### config.mk
export PLATFORM = asap7
export DESIGN_NAME = wb_slave_decoder
export DESIGN_NICKNAME = d
export VERILOG_FILES = /design/src/rtl/tjrpu_pkg.sv /design/src/rtl/wb_addr_match.sv /design/src/rtl/wb_slave_decoder.sv
export SDC_FILE = /design/constraint.sdc
export NUM_CORES = 1
export LEC_CHECK = 0
export ABC_AREA = 1
export ABC_CLOCK_PERIOD_IN_PS = 270
export BUFFER_PORTS_ARGS = -buffer_cell BUFx3_ASAP7_75t_R
export CAP_MARGIN = 20
export CORE_MARGIN = 2
export CORE_UTILIZATION = 35
export CORNER = BC
export DETAILED_ROUTE_END_ITERATION = 8
export GPL_ROUTABILITY_DRIVEN = 1
export HOLD_SLACK_MARGIN = 3.0
export PLACE_DENSITY = 0.7
export SETUP_SLACK_MARGIN = 5.0
export SYNTH_ARGS = -nofsm -noshare
export SYNTH_HDL_FRONTEND = slang
export SYNTH_SLANG_ARGS = --single-unit
export TNS_END_PERCENT = 5
### constraint.sdc
# times in ps, capacitances in fF
create_clock -name wb_clk_i -period 270 [get_ports wb_clk_i]
set_clock_uncertainty 5 [all_clocks]
set_input_delay 13.5 -clock wb_clk_i [delete_from_list [all_inputs] [get_ports wb_clk_i]]
set_output_delay 13.5 -clock wb_clk_i [all_outputs]
set_load 5 [all_outputs]
### src/rtl/tjrpu_pkg.sv
// tjrpu_pkg -- definitions shared by the tjrpu Wishbone slave-side decode path.
//   wb_state_e        : decoder FSM states (IDLE / WAIT / RESP)
//   BASE_PREFIX_DFLT  : default address prefix (adr[31:24]) of the decoded region
//   ERR_DATA_DFLT     : default read data returned on a miss or timeout
//   *_SLV             : slave-window indices inside the decoded region
//   slv_idx_w()       : width of the slave-index field for a given slave count
package tjrpu_pkg;

    typedef enum logic [1:0] {
        IDLE = 2'd0,
        WAIT = 2'd1,
        RESP = 2'd2
    } wb_state_e;

    localparam logic [7:0]  BASE_PREFIX_DFLT = 8'h30;
    localparam logic [31:0] ERR_DATA_DFLT    = 32'hDEAD_BEEF;

    localparam int TRI_SLV  = 0;
    localparam int CSR_SLV  = 1;
    localparam int MEM_SLV  = 2;
    localparam int DBG_SLV  = 3;

    // A single window still needs a 1-bit field so the part-select stays legal.
    function automatic int slv_idx_w(input int nslv);
        return (nslv > 1) ? $clog2(nslv) : 1;
    endfunction

endpackage

### src/rtl/wb_addr_match.sv
// wb_addr_match -- combinational address decode for the tjrpu slave windows.
//   adr    in  32    master address
//   hit    out 1     prefix matches and slave index is below NSLV
//   slv_oh out NSLV  one-hot strobe vector for the decoded slave (all 0 on a miss)
module wb_addr_match
    import tjrpu_pkg::*;
#(
    parameter int          NSLV        = 4,
    parameter logic [7:0]  BASE_PREFIX = BASE_PREFIX_DFLT,
    parameter int          SEL_LSB     = 16
) (
    input  logic [31:0]      adr,
    output logic             hit,
    output logic [NSLV-1:0]  slv_oh
);

    localparam int IW = slv_idx_w(NSLV);

    logic [IW-1:0] idx;
    logic          unused_adr;

    assign idx        = adr[SEL_LSB +: IW];
    assign hit        = (adr[31:24] == BASE_PREFIX) && (32'(idx) < NSLV);
    assign unused_adr = ^adr;

    always_comb begin
        slv_oh = '0;
        for (int k = 0; k < NSLV; k++) begin
            slv_oh[k] = hit && (32'(idx) == k);
        end
    end

endmodule

### src/rtl/wb_slave_decoder.sv
// wb_slave_decoder -- Wishbone classic slave-side decoder for tjrpu.
// Decodes each master cycle to one of NSLV slave windows, forwards the
// latched request to that slave and returns its ack/read data. Misses and
// slaves that do not ack within TIMEOUT cycles complete with ERR_DATA and
// an err_o pulse, so the master never stalls.
//   wb_clk_i, wb_rst_i            clock, async active-high reset
//   wbs_cyc/stb/we/sel/adr/dat_i  master request
//   wbs_ack_o, wbs_dat_o          registered completion to master
//   slv_stb_o                     registered one-hot slave strobes
//   slv_cyc_o, slv_we_o           registered cycle / write enable to slave
//   slv_sel_o, slv_adr_o, slv_dat_o  latched request fields
//   slv_ack_i, slv_dat_i          per-slave ack and read data (slave k at [32k+31:32k])
//   err_o                         one-cycle pulse on miss or timeout
module wb_slave_decoder
    import tjrpu_pkg::*;
#(
    parameter int          NSLV        = 4,
    parameter logic [7:0]  BASE_PREFIX = BASE_PREFIX_DFLT,
    parameter int          SEL_LSB     = 16,
    parameter int          TIMEOUT     = 255,
    parameter logic [31:0] ERR_DATA    = ERR_DATA_DFLT
) (
    input  logic               wb_clk_i,
    input  logic               wb_rst_i,
    input  logic               wbs_cyc_i,
    input  logic               wbs_stb_i,
    input  logic               wbs_we_i,
    input  logic [3:0]         wbs_sel_i,
    input  logic [31:0]        wbs_adr_i,
    input  logic [31:0]        wbs_dat_i,
    output logic               wbs_ack_o,
    output logic [31:0]        wbs_dat_o,
    output logic [NSLV-1:0]    slv_stb_o,
    output logic               slv_cyc_o,
    output logic               slv_we_o,
    output logic [3:0]         slv_sel_o,
    output logic [31:0]        slv_adr_o,
    output logic [31:0]        slv_dat_o,
    input  logic [NSLV-1:0]    slv_ack_i,
    input  logic [NSLV*32-1:0] slv_dat_i,
    output logic               err_o
);

    localparam logic [15:0] CNT_LAST = 16'(TIMEOUT - 1);

    wb_state_e         state, state_nxt;
    logic [15:0]       cnt, cnt_nxt;
    logic              hit;
    logic [NSLV-1:0]   hit_oh;
    logic              sel_ack;
    logic [31:0]       rd_mux;

    logic              ack_nxt, err_nxt, cyc_nxt, we_nxt;
    logic [31:0]       wbs_dat_nxt, adr_nxt, dat_nxt;
    logic [3:0]        sel_nxt;
    logic [NSLV-1:0]   stb_nxt;

    wb_addr_match #(
        .NSLV        (NSLV),
        .BASE_PREFIX (BASE_PREFIX),
        .SEL_LSB     (SEL_LSB)
    ) u_match (
        .adr    (wbs_adr_i),
        .hit    (hit),
        .slv_oh (hit_oh)
    );

    // The strobe vector is one-hot on the active slave while in WAIT, so it
    // doubles as the ack/data select; acks from other slaves are masked off.
    assign sel_ack = |(slv_ack_i & slv_stb_o);

    always_comb begin
        rd_mux = '0;
        for (int k = 0; k < NSLV; k++) begin
            if (slv_stb_o[k]) rd_mux = slv_dat_i[32*k +: 32];
        end
    end

    always_comb begin
        state_nxt   = state;
        cnt_nxt     = cnt;
        ack_nxt     = 1'b0;
        err_nxt     = 1'b0;
        wbs_dat_nxt = wbs_dat_o;
        stb_nxt     = slv_stb_o;
        cyc_nxt     = slv_cyc_o;
        we_nxt      = slv_we_o;
        sel_nxt     = slv_sel_o;
        adr_nxt     = slv_adr_o;
        dat_nxt     = slv_dat_o;

        case (state)
            IDLE: begin
                if (wbs_cyc_i && wbs_stb_i) begin
                    adr_nxt = wbs_adr_i;
                    dat_nxt = wbs_dat_i;
                    sel_nxt = wbs_sel_i;
                    we_nxt  = wbs_we_i;
                    if (hit) begin
                        stb_nxt   = hit_oh;
                        cyc_nxt   = 1'b1;
                        cnt_nxt   = '0;
                        state_nxt = WAIT;
                    end else begin
                        wbs_dat_nxt = ERR_DATA;
                        ack_nxt     = 1'b1;
                        err_nxt     = 1'b1;
                        state_nxt   = RESP;
                    end
                end
            end
            WAIT: begin
                if (!wbs_cyc_i) begin
                    stb_nxt   = '0;
                    cyc_nxt   = 1'b0;
                    state_nxt = IDLE;
                end else if (sel_ack) begin
                    wbs_dat_nxt = rd_mux;
                    stb_nxt     = '0;
                    cyc_nxt     = 1'b0;
                    ack_nxt     = 1'b1;
                    state_nxt   = RESP;
                end else if (cnt == CNT_LAST) begin
                    wbs_dat_nxt = ERR_DATA;
                    stb_nxt     = '0;
                    cyc_nxt     = 1'b0;
                    ack_nxt     = 1'b1;
                    err_nxt     = 1'b1;
                    state_nxt   = RESP;
                end else begin
                    cnt_nxt = cnt + 16'd1;
                end
            end
            RESP: begin
                state_nxt = IDLE;
            end
            default: begin
                stb_nxt   = '0;
                cyc_nxt   = 1'b0;
                state_nxt = IDLE;
            end
        endcase
    end

    always_ff @(posedge wb_clk_i or posedge wb_rst_i) begin
        if (wb_rst_i) begin
            state     <= IDLE;
            cnt       <= '0;
            wbs_ack_o <= 1'b0;
            wbs_dat_o <= '0;
            err_o     <= 1'b0;
            slv_stb_o <= '0;
            slv_cyc_o <= 1'b0;
            slv_we_o  <= 1'b0;
            slv_sel_o <= '0;
            slv_adr_o <= '0;
            slv_dat_o <= '0;
        end else begin
            state     <= state_nxt;
            cnt       <= cnt_nxt;
            wbs_ack_o <= ack_nxt;
            wbs_dat_o <= wbs_dat_nxt;
            err_o     <= err_nxt;
            slv_stb_o <= stb_nxt;
            slv_cyc_o <= cyc_nxt;
            slv_we_o  <= we_nxt;
            slv_sel_o <= sel_nxt;
            slv_adr_o <= adr_nxt;
            slv_dat_o <= dat_nxt;
        end
    end

endmodule

# Yosys cells after proc, flatten, opt, wreduce, memory -nomap -nowiden
# Cells that the tools add are included.
[word_totals]
input_bits = 205
reg_bits = 126
out_inout_bits = 108
[classes]
add_sub_neg = 1
n_bitwise = 2
n_reduce_logical = 14
eq_ne = 15
mux = 43
[ops]
columns = ["cell", "n"]
rows = [
  ["$mux W32", 9],
  ["$mux W16", 5],
  ["$pmux W32 S2", 1],
  ["$pmux W16 S2", 1],
  ["$mux W4", 5],
  ["$add A16 B1 Y16 const B", 1],
  ["$eq A16 B8 Y1 const B", 1],
  ["$mux W1", 12],
  ["$pmux W4 S3", 1],
  ["$mux W2", 5],
  ["$ne A2 B2 Y1 const B", 5],
  ["$eq A8 B6 Y1 const B", 1],
  ["$eq A2 B2 Y1 const B", 3],
  ["$reduce_and A6 Y1", 1],
  ["$logic_and A1 B1 Y1", 5],
  ["$reduce_and A5 Y1", 1],
  ["$and A4 B4 Y4", 1],
  ["$eq A2 B1 Y1 const B", 2],
  ["$logic_not A2 Y1", 2],
  ["$ne A4 B4 Y1 const B", 1],
  ["$pmux W1 S2", 2],
  ["$pmux W2 S2", 1],
  ["$reduce_and A2 Y1", 2],
  ["$reduce_and A4 Y1", 1],
  ["other kinds (6)", 6],
]

# Logic depth before layout (Yosys ltp)
# Gate-level depths: netlist (run 1).
[depth]
ltp_word = 7
ltp_mapped = 10

# Hierarchy
# From an unflattened synthesis (run 1), not the netlist that was laid out.
[hier_totals]
cells_unflattened = 875
area_unflattened_um2 = 113.753
[modules_own_cells]
columns = ["module", "cells_per_inst", "instances", "area_each_um2"]
rows = [
  ["wb_slave_decoder", 858, 1, 111.712],
  ["wb_addr_match", 17, 1, 2.041],
]

# Least setup slack after synthesis (run 1)
# OpenSTA, ideal clock, no wires.
[synth_path]
kind = "register to register"
start = "register cnt[4]"
end = "register wbs_dat_o[0]"
path_slack_ps = 41.8
arrival_ps = 208.3
n_path_buf = 1
stages_incl_launch_ff = 10
synth_period_minus_slack_ps = 228.2
cell_sequence = "DFFASRHQNx1 -> NOR2x2 -> NAND2x2 -> NOR2x1 -> AOI21x1 -> NOR2x2 -> NOR2x2 -> BUFx12f -> NAND2x2 -> NAND2x2"
[synth_between]
elab_chain_len = 3
[synth_lines]
columns = ["item", "line", "text"]
rows = [
  ["start, declared", "wb_slave_decoder.sv:47", "logic [15:0] cnt, cnt_nxt;"],
  ["start signal, assigned", "wb_slave_decoder.sv:160", "cnt <= cnt_nxt;"],
  ["$eq A16 B8 Y1", "wb_slave_decoder.sv:123", "end else if (cnt == CNT_LAST) begin"],
  ["$ne A3 B3 Y1 (no source line)", "n/a", ""],
  ["$reduce_and A5 Y1 (no source line)", "n/a", ""],
  ["end signal, assigned", "wb_slave_decoder.sv:162", "wbs_dat_o <= wbs_dat_nxt;"],
  ["end, declared", "wb_slave_decoder.sv:32", "output logic [31:0] wbs_dat_o,"],
]
# Every way passes these cells.
# A chain may end at the register's enable or synchronous reset.

# Worst setup path after layout (run 1)
[layout_path]
start = "register cnt[4]"
end = "register wbs_dat_o[22]"
# Same word-level chain as after synthesis.

==> impl_results.md, run 1 <==
* Worst Setup Start Kind: flop
* Max Clock Freq at 3939 MHz
* R2R Path End: wbs_dat_o[22]
* DR vias at between 10000 and 15000
* Hold Violations, Final at 0
* Synth top cells by count: INVx1, AO21x1, DFFASRHQNx1
* Reg2reg start: cnt[4]
* Ant diodes at 0
* Reg2Reg Setup Slack at 16 ps
* GP Congestion at 0.5695
* # fillers at 1576
* Initial DRT Pass Iterations at 4
* WS Path Type: flop to flop
* TritonCTS clock tree: done
* Max-cap check violation count at 0
* Min-Delay Endpoint: wbs_dat_o[31]
* R2R depth at 9
* Area contributors post-synth: DFFASRHQNx1, AO21x1, NAND2x1
* Critical path endpoint category: flop
* IO Pins at 313
* Die ar. at 507.4 sq um
* Num CTS Buffers at 17
* Compound-Gate Fraction of Synth Area at 22.90%
* Synth Area per Inst at 0.1281 sq um
* DP Worst Slack at 27.70 ps
* Nets at 2031
* Final setup margin at approximately 16 ps
* Most common cell in the netlist: INVx1
* Min-delay src: slv_dat_i[95]
* Final ANT Viol Nets at 0
* Simple-gate share of the synthesized area at 28.03%
* Routed M4 length at 521 um
* Seq cells post-synth at 126
* Pin count of the biggest net entering global routing at 59
* Setup Viol. Count Final at 0
* H-Tree Depth at 4
* Worst path required time at 322 ps
* Max clock buf depth at 2
* Vias in the first global route at 10550
* Cell area after synthesis at around 120 sq um
* Hold path depth at 8
* Final Util at 57.42%
* Die Ht at 22.53 um
* Post-DP HPWL at 2.679 mm
* Std-Cell Rows at 68
* Clk Latency, worst-skew pair at 62 ps
* Final TNS setup at 0 ps
* Leakage at 0.1194 uW
* Final Total Pwr at 2353 uW
* Gate count after technology mapping at between 900 and 1000
* Leading area contributor after synthesis: DFFASRHQNx1
* Global Route Usage Sum at 8.576%
* Fin crit period at between 200 and 300 ps
* Seq/Total Area, Yosys at 39.76%
* RSZ-0062 raised after global routing: false
* DRC at 0
* WL M3 at 1.914 mm
* Largest family of logic cells by synthesized area: simple AND/OR/NAND/NOR gates
* Max-slew violations at 0
* WL M2 at about 1.3 mm
* Distinct cells, synth at 24
* Iter 0 DRT Violations at 280
* Grt ovf at 0
* Slew HR at 43.33%
* Synth top area share at 39.76%
* Routed wire length at ~4 mm
* Core Area at 339.1 sq um
* Fin area at just under 200 sq um
* Status: finished clean
* Proportion of layout cells with a drive suffix above 1 at 52.15%
* XOR/XNOR share of the synthesized area at 0.1335%
* Max VDD drop at 5.050 mV
* Clock sinks at approximately 130
* Die Wd at approximately 23 um
* Avg WL per Cell at 2.028 um
* Type of the most critical hold path: input port to flop
* Post-CTS sizing at 0
* PortBufs at approximately 310
* Initial core utilization at 35.43%
* Clock tree root buffer cell: BUFx4
* Dpl cell area at 155.3 sq um
* Synthesis warning total at 1
* Async SR Flop Fraction at 100.0%
* Period utilization at 94.02%
* Power per cell area at 12090 nW/um^2
* Synthesis-to-layout area growth at 62.07%
* Clock transition at path regs at 14 ps
* Ys flop type: DFFASRHQNx1
* Crit path max fanout at 32
* First-pass GRT wire length at 5.599 mm
* Worst Path Arrival at 306 ps
* Least-Margin Pin Slew at 181.3 ps
* Vias/cell at 6.003
* Area share of fa/ha/maj cells after synthesis at 0%
## timing repair
item                      4_1_cts  5_1_grt
hold endpoints to repair      169       94
hold buffers                  308      148
setup buffers                   0        0
## where the power goes
group	leakage, uW	total (uW)	switching (uW)	internal [uW]
Combinational	0.101	880	444	436
Clock	0.00457	769	360	409
Sequential	0.0141	704	61.1	643
## layout make-up
type / instances / area [sq um] / share of cell area [%]
Timing Repair Buffer: 793 / 63.13 / 32.43
Multi-Input combinational cell: 609 / 61.40 / 31.54
Sequential cell: 126 / 47.76 / 24.53
Inverter: 153 / 6.809 / 3.497
Tie cell: 126 / 5.511 / 2.831
Tap cell: 136 / 3.966 / 2.037
Clock buffer: 18 / 3.543 / 1.820
Clock inverter: 14 / 2.566 / 1.318
## per-layer routing
| metal | up-vias | global-route usage [%] | share of wire (%) |
|---|---|---|---|
| M1 | 4575 | - | - |
| M2 | 6225 | 17.72 | 33 |
| M3 | 845 | 16.89 | 48 |
| M4 | 207 | 4.210 | 13 |
| M5 | 2 | 3.178 | 6.3 |
| M6 | 2 | 0 | 0.025 |
| M7 | - | 0 | 0.075 |
## worst max-delay path by stage
stage	cells past startpoint	end	slack (ps)	start
floorplan	1	cnt[0]	17	wb_rst_i
global placement	9	wbs_dat_o[15]	32	cnt[4]
detailed placement	9	wbs_dat_o[6]	28	cnt[4]
CTS	9	wbs_dat_o[17]	22	cnt[4]
global route	9	wbs_dat_o[22]	7	cnt[4]
finish	9	wbs_dat_o[22]	16	cnt[4]
## registers in the layout, summed over array words and instances, names as in the netlist, 2 cells and up
| signal | cells |
|---|---|
| wbs_dat_o | 32 |
| cnt | 16 |
| slv_sel_o | 4 |
| slv_stb_o | 4 |
| slv_dat_o | 32 |
| slv_adr_o | 32 |
| state | 2 |
## per-stage QoR
| stage | std cells | hold slack, ps |
|---|---|---|
| 5_1_grt | 1975 | 3.156 |
| 2_1_floorplan | 1063 | 11.42 |
| 3_5_place_dp | 1487 | 22.51 |
| 3_3_place_gp | 1487 | 22.35 |
| 6_report | 1975 | 4.619 |
| 4_1_cts | 1827 | -22.09 |
## cells by family (layout without fill, tap and decap cells)
kind of cell	after synthesis	count (layout)
AND/OR/NAND/NOR	334	334
AO/OA/AOI/OAI	274	274
buffers and inverters	202	978
flip-flops	126	126
other	1	126
XOR/XNOR	1	1
## worst max-delay path, stage by stage, from the launching register on
cell and delay (ps):
DFFASRHQNx1 56, NOR2x2 18, NAND2x2 20, NOR2x1 16, AOI21x1 20, NOR2x2 14
BUFx3 37, OAI21x1 19, BUFx2 20, NAND2x2 6
## cells in the final DEF (no fill, tap or decap), drive strengths merged, types with 33 or more instances in the layout
master and count:
DFFASRHQN 126, TIEHI 126, NOR2 111, OA21 33
INV 162, OAI21 57, AOI21 40, NAND2 170
BUF 811, AO21 140
Note: power is estimated with default switching activity, not from simulation.
==> run 2, diff against run 1 <==
Settings changed: PLACE_DENSITY 0.7 to unset, PLACE_DENSITY_LB_ADDON set to 0.1.
==> run 2 against run 1 <==
Critical endpoint is now wbs_dat_o[10]. Worst hold slack got worse by 1.3 ps. Critical path type unchanged. Via count decreased by 0.40%. Non-clock buffer count is 30 higher. Largest cell class unchanged.
==> impl_results.md, run 2 (same netlist as run 1, synthesis figures left out) <==
* Status: finished clean (unchanged)
* Crit path to: wbs_dat_o[10] (was wbs_dat_o[22])
* Final ANT Viol Nets at 0 (unchanged)
* Max-slew violations at 0 (unchanged)
* WL M3 at 1.802 mm (was 1.914 mm)
* Die Ht at 22.53 um (unchanged)
* Gate power share at 37.7% (was 37.4%)
* Ant diodes at 0 (unchanged)
* Vias in the first global route at 10300 (was 10550)
* Reg power frac at 30.0% (was 29.9%)
* Clock transition at path regs at 14 ps (about the same)
* Die Wd at 22.53 um (unchanged)
* NetSw at 830.2 uW (was 865.6 uW)
* Worst path required time at 322 ps (about the same)
* DRC at 0 (unchanged)
* Setup Viol. Count Final at 0 (unchanged)
* WL M2 at 1.448 mm (was 1.311 mm)
* Post-CTS Setup Bufs at 0 (unchanged)
* DR vias at 11810 (was 11860)
* First-pass GRT wire length at 5.655 mm (was 5.599 mm)
* Initial core utilization at 35.43% (unchanged)
* Clock share of power at 32.3% (was 32.7%)
* Critical path endpoint category: flop (unchanged)
* Worst Setup Start Kind: flop (unchanged)
* Initial DRT Pass Iterations at 4 (unchanged)
* Reg2reg start: state[1] (was cnt[4])
* Fin crit period at 260.9 ps (was 253.8 ps)
* Pin count of the biggest net entering global routing at 60 (was 59)
* Leakage at 0.1210 uW (was 0.1194 uW)
* Proportion of layout cells with a drive suffix above 1 at 52.89% (was 52.15%)
* Period utilization at 96.62% (was 94.02%)
* Iter 0 DRT Violations at 131 (was 280)
* Max VDD drop at 5.305 mV (was 5.050 mV)
* Least-Margin Pin Slew at 161.4 ps (was 181.3 ps)
* Routed wire length at 4.007 mm (was 4.006 mm)
* Grt ovf at 0 (unchanged)
* DP Worst Slack at 27.83 ps (was 27.70 ps)
* Worst Path Arrival at 313 ps (was 306 ps)
* Final TNS setup at 0 ps (unchanged)
* Final Total Pwr at 2339 uW (was 2353 uW)
* Slew HR at 49.57% (was 43.33%)
* Clock tree root buffer cell: BUFx4 (unchanged)
* Power per cell area at 11930 nW/um^2 (was 12090 nW/um^2)
* R2R depth at 7 (was 9)
* Clk Latency, worst-skew pair at 62 ps (about the same)
* GP Congestion at 0.5676 (was 0.5695)
* Post-DP HPWL at 2.726 mm (was 2.679 mm)
* Clock sinks at 126 (unchanged)
* Fin area at 196.1 sq um (was 194.7 sq um)
* Final setup margin at 9.131 ps (was 16.16 ps)
* Final Util at 57.83% (was 57.42%)
* Core Area at 339.1 sq um (unchanged)
* Internal power at 1509 uW (was 1487 uW)
* Hold Violations, Final at 0 (unchanged)
* RSZ-0062 raised after global routing: false (unchanged)
* TritonCTS clock tree: done (unchanged)
* Max Clock Freq at 3833 MHz (was 3939 MHz)
* PortBufs at 312 (unchanged)
* Reg2Reg Setup Slack at 9 ps (was 16 ps)
* Commonest non-fill, non-tap cells in the layout: BUFx2, BUFx3, INVx1, AO21x1 (unchanged)
* Max-cap check violation count at 0 (unchanged)
* Die ar. at 507.4 sq um (unchanged)
* H-Tree Depth at 4 (unchanged)
* CP startpoint: state[1] (was cnt[4])
* Num CTS Buffers at 17 (unchanged)
* Std-Cell Rows at 68 (unchanged)
* Crit path max fanout at 33 (was 32)
* Synthesis-to-layout area growth at 63.23% (was 62.07%)
* WS Path Type: flop to flop (unchanged)
* Net Sw Frac at 35.49% (was 36.78%)
* Routed M4 length at 495 um (was 521 um)
* Max clock buf depth at 2 (unchanged)
* Global Route Usage Sum at 8.772% (was 8.576%)
* IO Pins at 313 (unchanged)
* Nets at 2061 (was 2031)
* Avg WL per Cell at 2.000 um (was 2.028 um)
* Vias/cell at 5.892 (was 6.003)
* Leading cell type in the layout, fill and taps excluded: BUFx2 (unchanged)
* Type of the most critical hold path: input port to flop (unchanged)
* Dpl cell area at 155.7 sq um (was 155.3 sq um)
* Biggest regs: slv_adr_o: 32 flops, slv_dat_o: 32 flops, wbs_dat_o: 32 flops (unchanged)
* R2R Path End: wbs_dat_o[10] (was wbs_dat_o[22])
## run 2: changes by cell type in the layout (fill, tap and decap cells not counted)
| cell | before | now |
|---|---|---|
| BUFx2 | 456 | 485 |
| BUFx3 | 330 | 327 |
| BUFx6f | 7 | 10 |
| CKINVDCx6p67 | 4 | 1 |
| BUFx4 | 1 | 3 |
| INVx4 | 1 | 3 |
| INVx5 | 6 | 4 |
| BUFx12 | 0 | 1 |
| CKINVDCx5p33 | 1 | 0 |
| INVx3 | 3 | 4 |
## run 2: worst min path at each step
stage / to / cells after the start / start
2_1_floorplan: slv_dat_o[27] / 1 / wbs_dat_i[27]
3_3_place_gp: slv_dat_o[13] / 2 / wb_rst_i
3_5_place_dp: slv_dat_o[13] / 2 / wb_rst_i
4_1_cts: wbs_dat_o[30] / 6 / slv_dat_i[126]
5_1_grt: slv_adr_o[4] / 6 / wbs_adr_i[4]
6_report: slv_adr_o[4] / 6 / wbs_adr_i[4]
## run 2: per-stage QoR
step / hold WS (ps) / std cells
floorplan: 11.42 / 1063
global placement: 16.73 / 1489
detailed placement: 16.42 / 1489
CTS: -24.37 / 1825
global route: 1.197 / 2004
finish: 3.359 / 2004
## run 2: what timing repair did
item	in CTS	in global routing
endpoints found under the hold margin	249	100
gates resized for setup	0	2
hold buffers	305	179
setup endpoints to repair	0	3
## run 2: worst max-delay path, cell delays in order (launching register included)
cell	delay, ps
DFFASRHQNx1	52
AND2x2	27
INVx1	16
NOR3x1	20
BUFx4	36
OAI21x1	26
BUFx2	20
NAND2x2	5
## run 2: cell type report
type / count / area (sq um)
inverters: 153 / 6.809
fillers: 1791 / 143.0
tie cells: 126 / 5.511
clock inverters: 11 / 1.239
flip-flops and latches: 126 / 47.76
multi-input cells: 609 / 61.40
repair buffers: 823 / 65.55
clock buffers: 20 / 3.849
well taps: 136 / 3.966
## run 2: power groups by stage
stage	clock network (uW)	logic (uW)	registers, uW
after global routing	789	918	705
after global placement	0	701	710
final	756	882	701
after floorplan	0	436	708
after CTS	766	832	699
after detailed placement	0	704	709
## run 2: per-layer routing
layer / vias up / share of wire, % / track usage [%]
M1: 4634 / - / -
M2: 6250 / 36 / 19.02
M3: 715 / 45 / 16.02
M4: 207 / 12 / 4.508
M5: 2 / 6.5 / 3.737
M6: 0 / 0 / 0
M7: - / 0 / 0
==> run 3, diff against run 2 <==
Settings changed: CORE_UTILIZATION 35 to 45.
==> run 3 against run 2 <==
Total power rose by 2.4%. Utilization up 18 points. Clock-buffer cell count fell by 3. Non-clock buffer count shrank 11. Largest cell class unchanged.
==> impl_results.md, run 3 (same netlist as run 1, synthesis figures left out) <==
* Die ar. at 413.6 sq um (was 507.4 sq um)
* Area of the multi-input gates at 61.40 sq um (unchanged)
* Final TNS setup at 0 ps (unchanged)
* Max-cap check violation count at 0 (unchanged)
* Core Area at 258.9 sq um (was 339.1 sq um)
* # fillers at 1224 (was 1791)
* Clock sinks at 126 (unchanged)
* Critical-path cell list: NOR2x2, NAND2x2, NOR2x1, AOI21x1, NOR2x2, NOR2x2, BUFx6f, NAND2x2, NAND2x2 (was AND2x2, INVx1, NOR3x1, BUFx4, OAI21x1, BUFx2, NAND2x2)
* Fin crit period at 258.3 ps (was 260.9 ps)
* Avg WL per Cell at 2.078 um (was 2.000 um)
* Max-slew violations at 0 (unchanged)
* Vias/cell at 6.072 (was 5.892)
* Initial DRT Pass Iterations at 4 (unchanged)
* Final ANT Viol Nets at 0 (unchanged)
* Commonest non-fill, non-tap cells in the layout: BUFx2, BUFx3, INVx1, AO21x1 (unchanged)
* DRC at 0 (unchanged)
* Routed wire length at 4.106 mm (was 4.007 mm)
* Die Ht at 20.34 um (was 22.53 um)
* Worst path slowest cell: DFFASRHQNx1 (unchanged)
* Status: finished clean (unchanged)
* Gate power share at 37.0% (was 37.7%)
* Worst Path Arrival at 300 ps (was 313 ps)
* Worst Setup Start Kind: flop (unchanged)
* Initial core utilization at 46.39% (was 35.43%)
* DR vias at 12000 (was 11810)
* Clock tree root buffer cell: BUFx4 (unchanged)
* Post-CTS Setup Bufs at 0 (unchanged)
* Max Clock Freq at 3872 MHz (was 3833 MHz)
* DP Cell Count at 1474 (was 1489)
* Finished Layout Cells at 1976 (was 2004)
* Internal power at 1486 uW (was 1509 uW)
* Clk Latency, worst-skew pair at 65 ps (was 62 ps)
* Worst path required time at 312 ps (was 322 ps)
* CP max stage delay at 56 ps (was 52 ps)
* TritonCTS clock tree: done (unchanged)
* Slew HR at 63.66% (was 49.57%)
* Vias in the first global route at 10590 (was 10300)
* PortBufs at 312 (unchanged)
* Leakage at 0.1209 uW (was 0.1210 uW)
* Pin count of the biggest net entering global routing at 49 (was 60)
* Proportion of layout cells with a drive suffix above 1 at 52.64% (was 52.89%)
* Max clock buf depth at 2 (unchanged)
* H-Tree Depth at 4 (unchanged)
* Leading cell type in the layout, fill and taps excluded: BUFx2 (unchanged)
* Least-Margin Pin Slew at 116.3 ps (was 161.4 ps)
* Power per cell area at 12160 nW/um^2 (was 11930 nW/um^2)
* Iter 0 DRT Violations at 154 (was 131)
* Final Util at 76.06% (was 57.83%)
* RSZ-0062 raised after global routing: false (unchanged)
* Worst hold margin at 2.791 ps (was 3.359 ps)
* Biggest regs: slv_adr_o: 32 flops, slv_dat_o: 32 flops, wbs_dat_o: 32 flops (unchanged)
* WS Path Type: flop to flop (unchanged)
* First-pass GRT wire length at 5.570 mm (was 5.655 mm)
* IO Pins at 313 (unchanged)
* GP Congestion at 0.5643 (was 0.5676)
* Setup Viol. Count Final at 0 (unchanged)
* Num CTS Buffers at 17 (unchanged)
* Clock share of power at 33.6% (was 32.3%)
* Std-Cell Rows at 59 (was 68)
* Die Wd at 20.34 um (was 22.53 um)
* Global Route Usage Sum at 10.45% (was 8.772%)
* NetSw at 909.4 uW (was 830.2 uW)
* Nets at 2050 (was 2061)
* Crit path max fanout at 9 (was 33)
* Hold Violations, Final at 0 (unchanged)
* Critical path endpoint category: flop (unchanged)
* Net Sw Frac at 37.96% (was 35.49%)
* Synthesis-to-layout area growth at 63.95% (was 63.23%)
* Ant diodes at 0 (unchanged)
* FF+latch area at 47.76 sq um (unchanged)
* Grt ovf at 0 (unchanged)
* Clock transition at path regs at 19 ps (was 14 ps)
* Type of the most critical hold path: input port to flop (unchanged)
* Max VDD drop at 6.587 mV (was 5.305 mV)
* Reg power frac at 29.3% (was 30.0%)
* Post-DP HPWL at 2.605 mm (was 2.726 mm)
* Period utilization at 95.66% (was 96.62%)
## run 3: cell count changes in the layout (fill, tap and decap cells not counted), sizes merged
cell | previous run | this run
BUF | 843 | 829
CKINVDC | 1 | 11
INV | 163 | 157
## run 3: worst paths after layout
| path | start | endpoint | slack [ps] | depth (start not counted) |
|---|---|---|---|---|
| worst min register to register | slv_cyc_o | slv_cyc_o | 33 | 1 |
| worst min-delay path | wbs_dat_i[26] | slv_dat_o[26] | 3 | 6 |
| worst max-delay path | cnt[4] | wbs_dat_o[9] | 12 | 9 |
| worst max register to register | cnt[4] | wbs_dat_o[9] | 12 | 9 |
| max in group asynchronous | wb_rst_i | cnt[11] | 206 | 6 |
| min in group asynchronous | wb_rst_i | slv_adr_o[6] | 8 | 6 |
## run 3: power groups by stage
stage	logic [uW]	registers, uW	clock network, uW
finish	887	703	806
floorplan	436	708	0
CTS	826	698	806
global placement	695	709	0
global route	917	706	834
detailed placement	699	709	0
## run 3: routing by layer
metal  part of all wire [%]  wire [um]  global-route usage [%]
M5                      5.6        229                   3.209
M2                       31       1273                   22.22
M7                        0          0                       0
M4                       14        560                   4.798
M6                        0          0                       0
M3                       50       2042                   20.98
## run 3: what timing repair did
action	in CTS	in global routing
endpoints found under the hold margin	152	99
hold buffers	305	165
resized for setup	0	1
setup endpoints to repair	0	1
## run 3: area by class of cell
type                    count  share of cell area, %
inverters                 153                  3.465
clock inverters            15                  2.058
flip-flops and latches    126                  24.25
multi-input cells         609                  31.17
tie cells                 126                  2.798
repair buffers            812                  32.80
well taps                 118                  1.747
clock buffers              17                  1.710
## run 3: per-stage QoR
stage	cell area, sq um	power, uW	setup WS (ps)
after floorplan	125.6	1144	17.32
after global placement	155.2	1404	26.90
after detailed placement	155.2	1408	22.92
after CTS	184.9	2331	16.15
after global routing	196.9	2456	5.447
final	196.9	2396	11.72
## run 3: critical path, delay by kind of cell (launching register included)
| family | cells | cell delay [ps] |
|---|---|---|
| and+or+nand+nor | 7 | 116 |
| DFF | 1 | 56 |
| AOI/OAI and AO/OA | 1 | 21 |
| buffers and inverters | 1 | 28 |
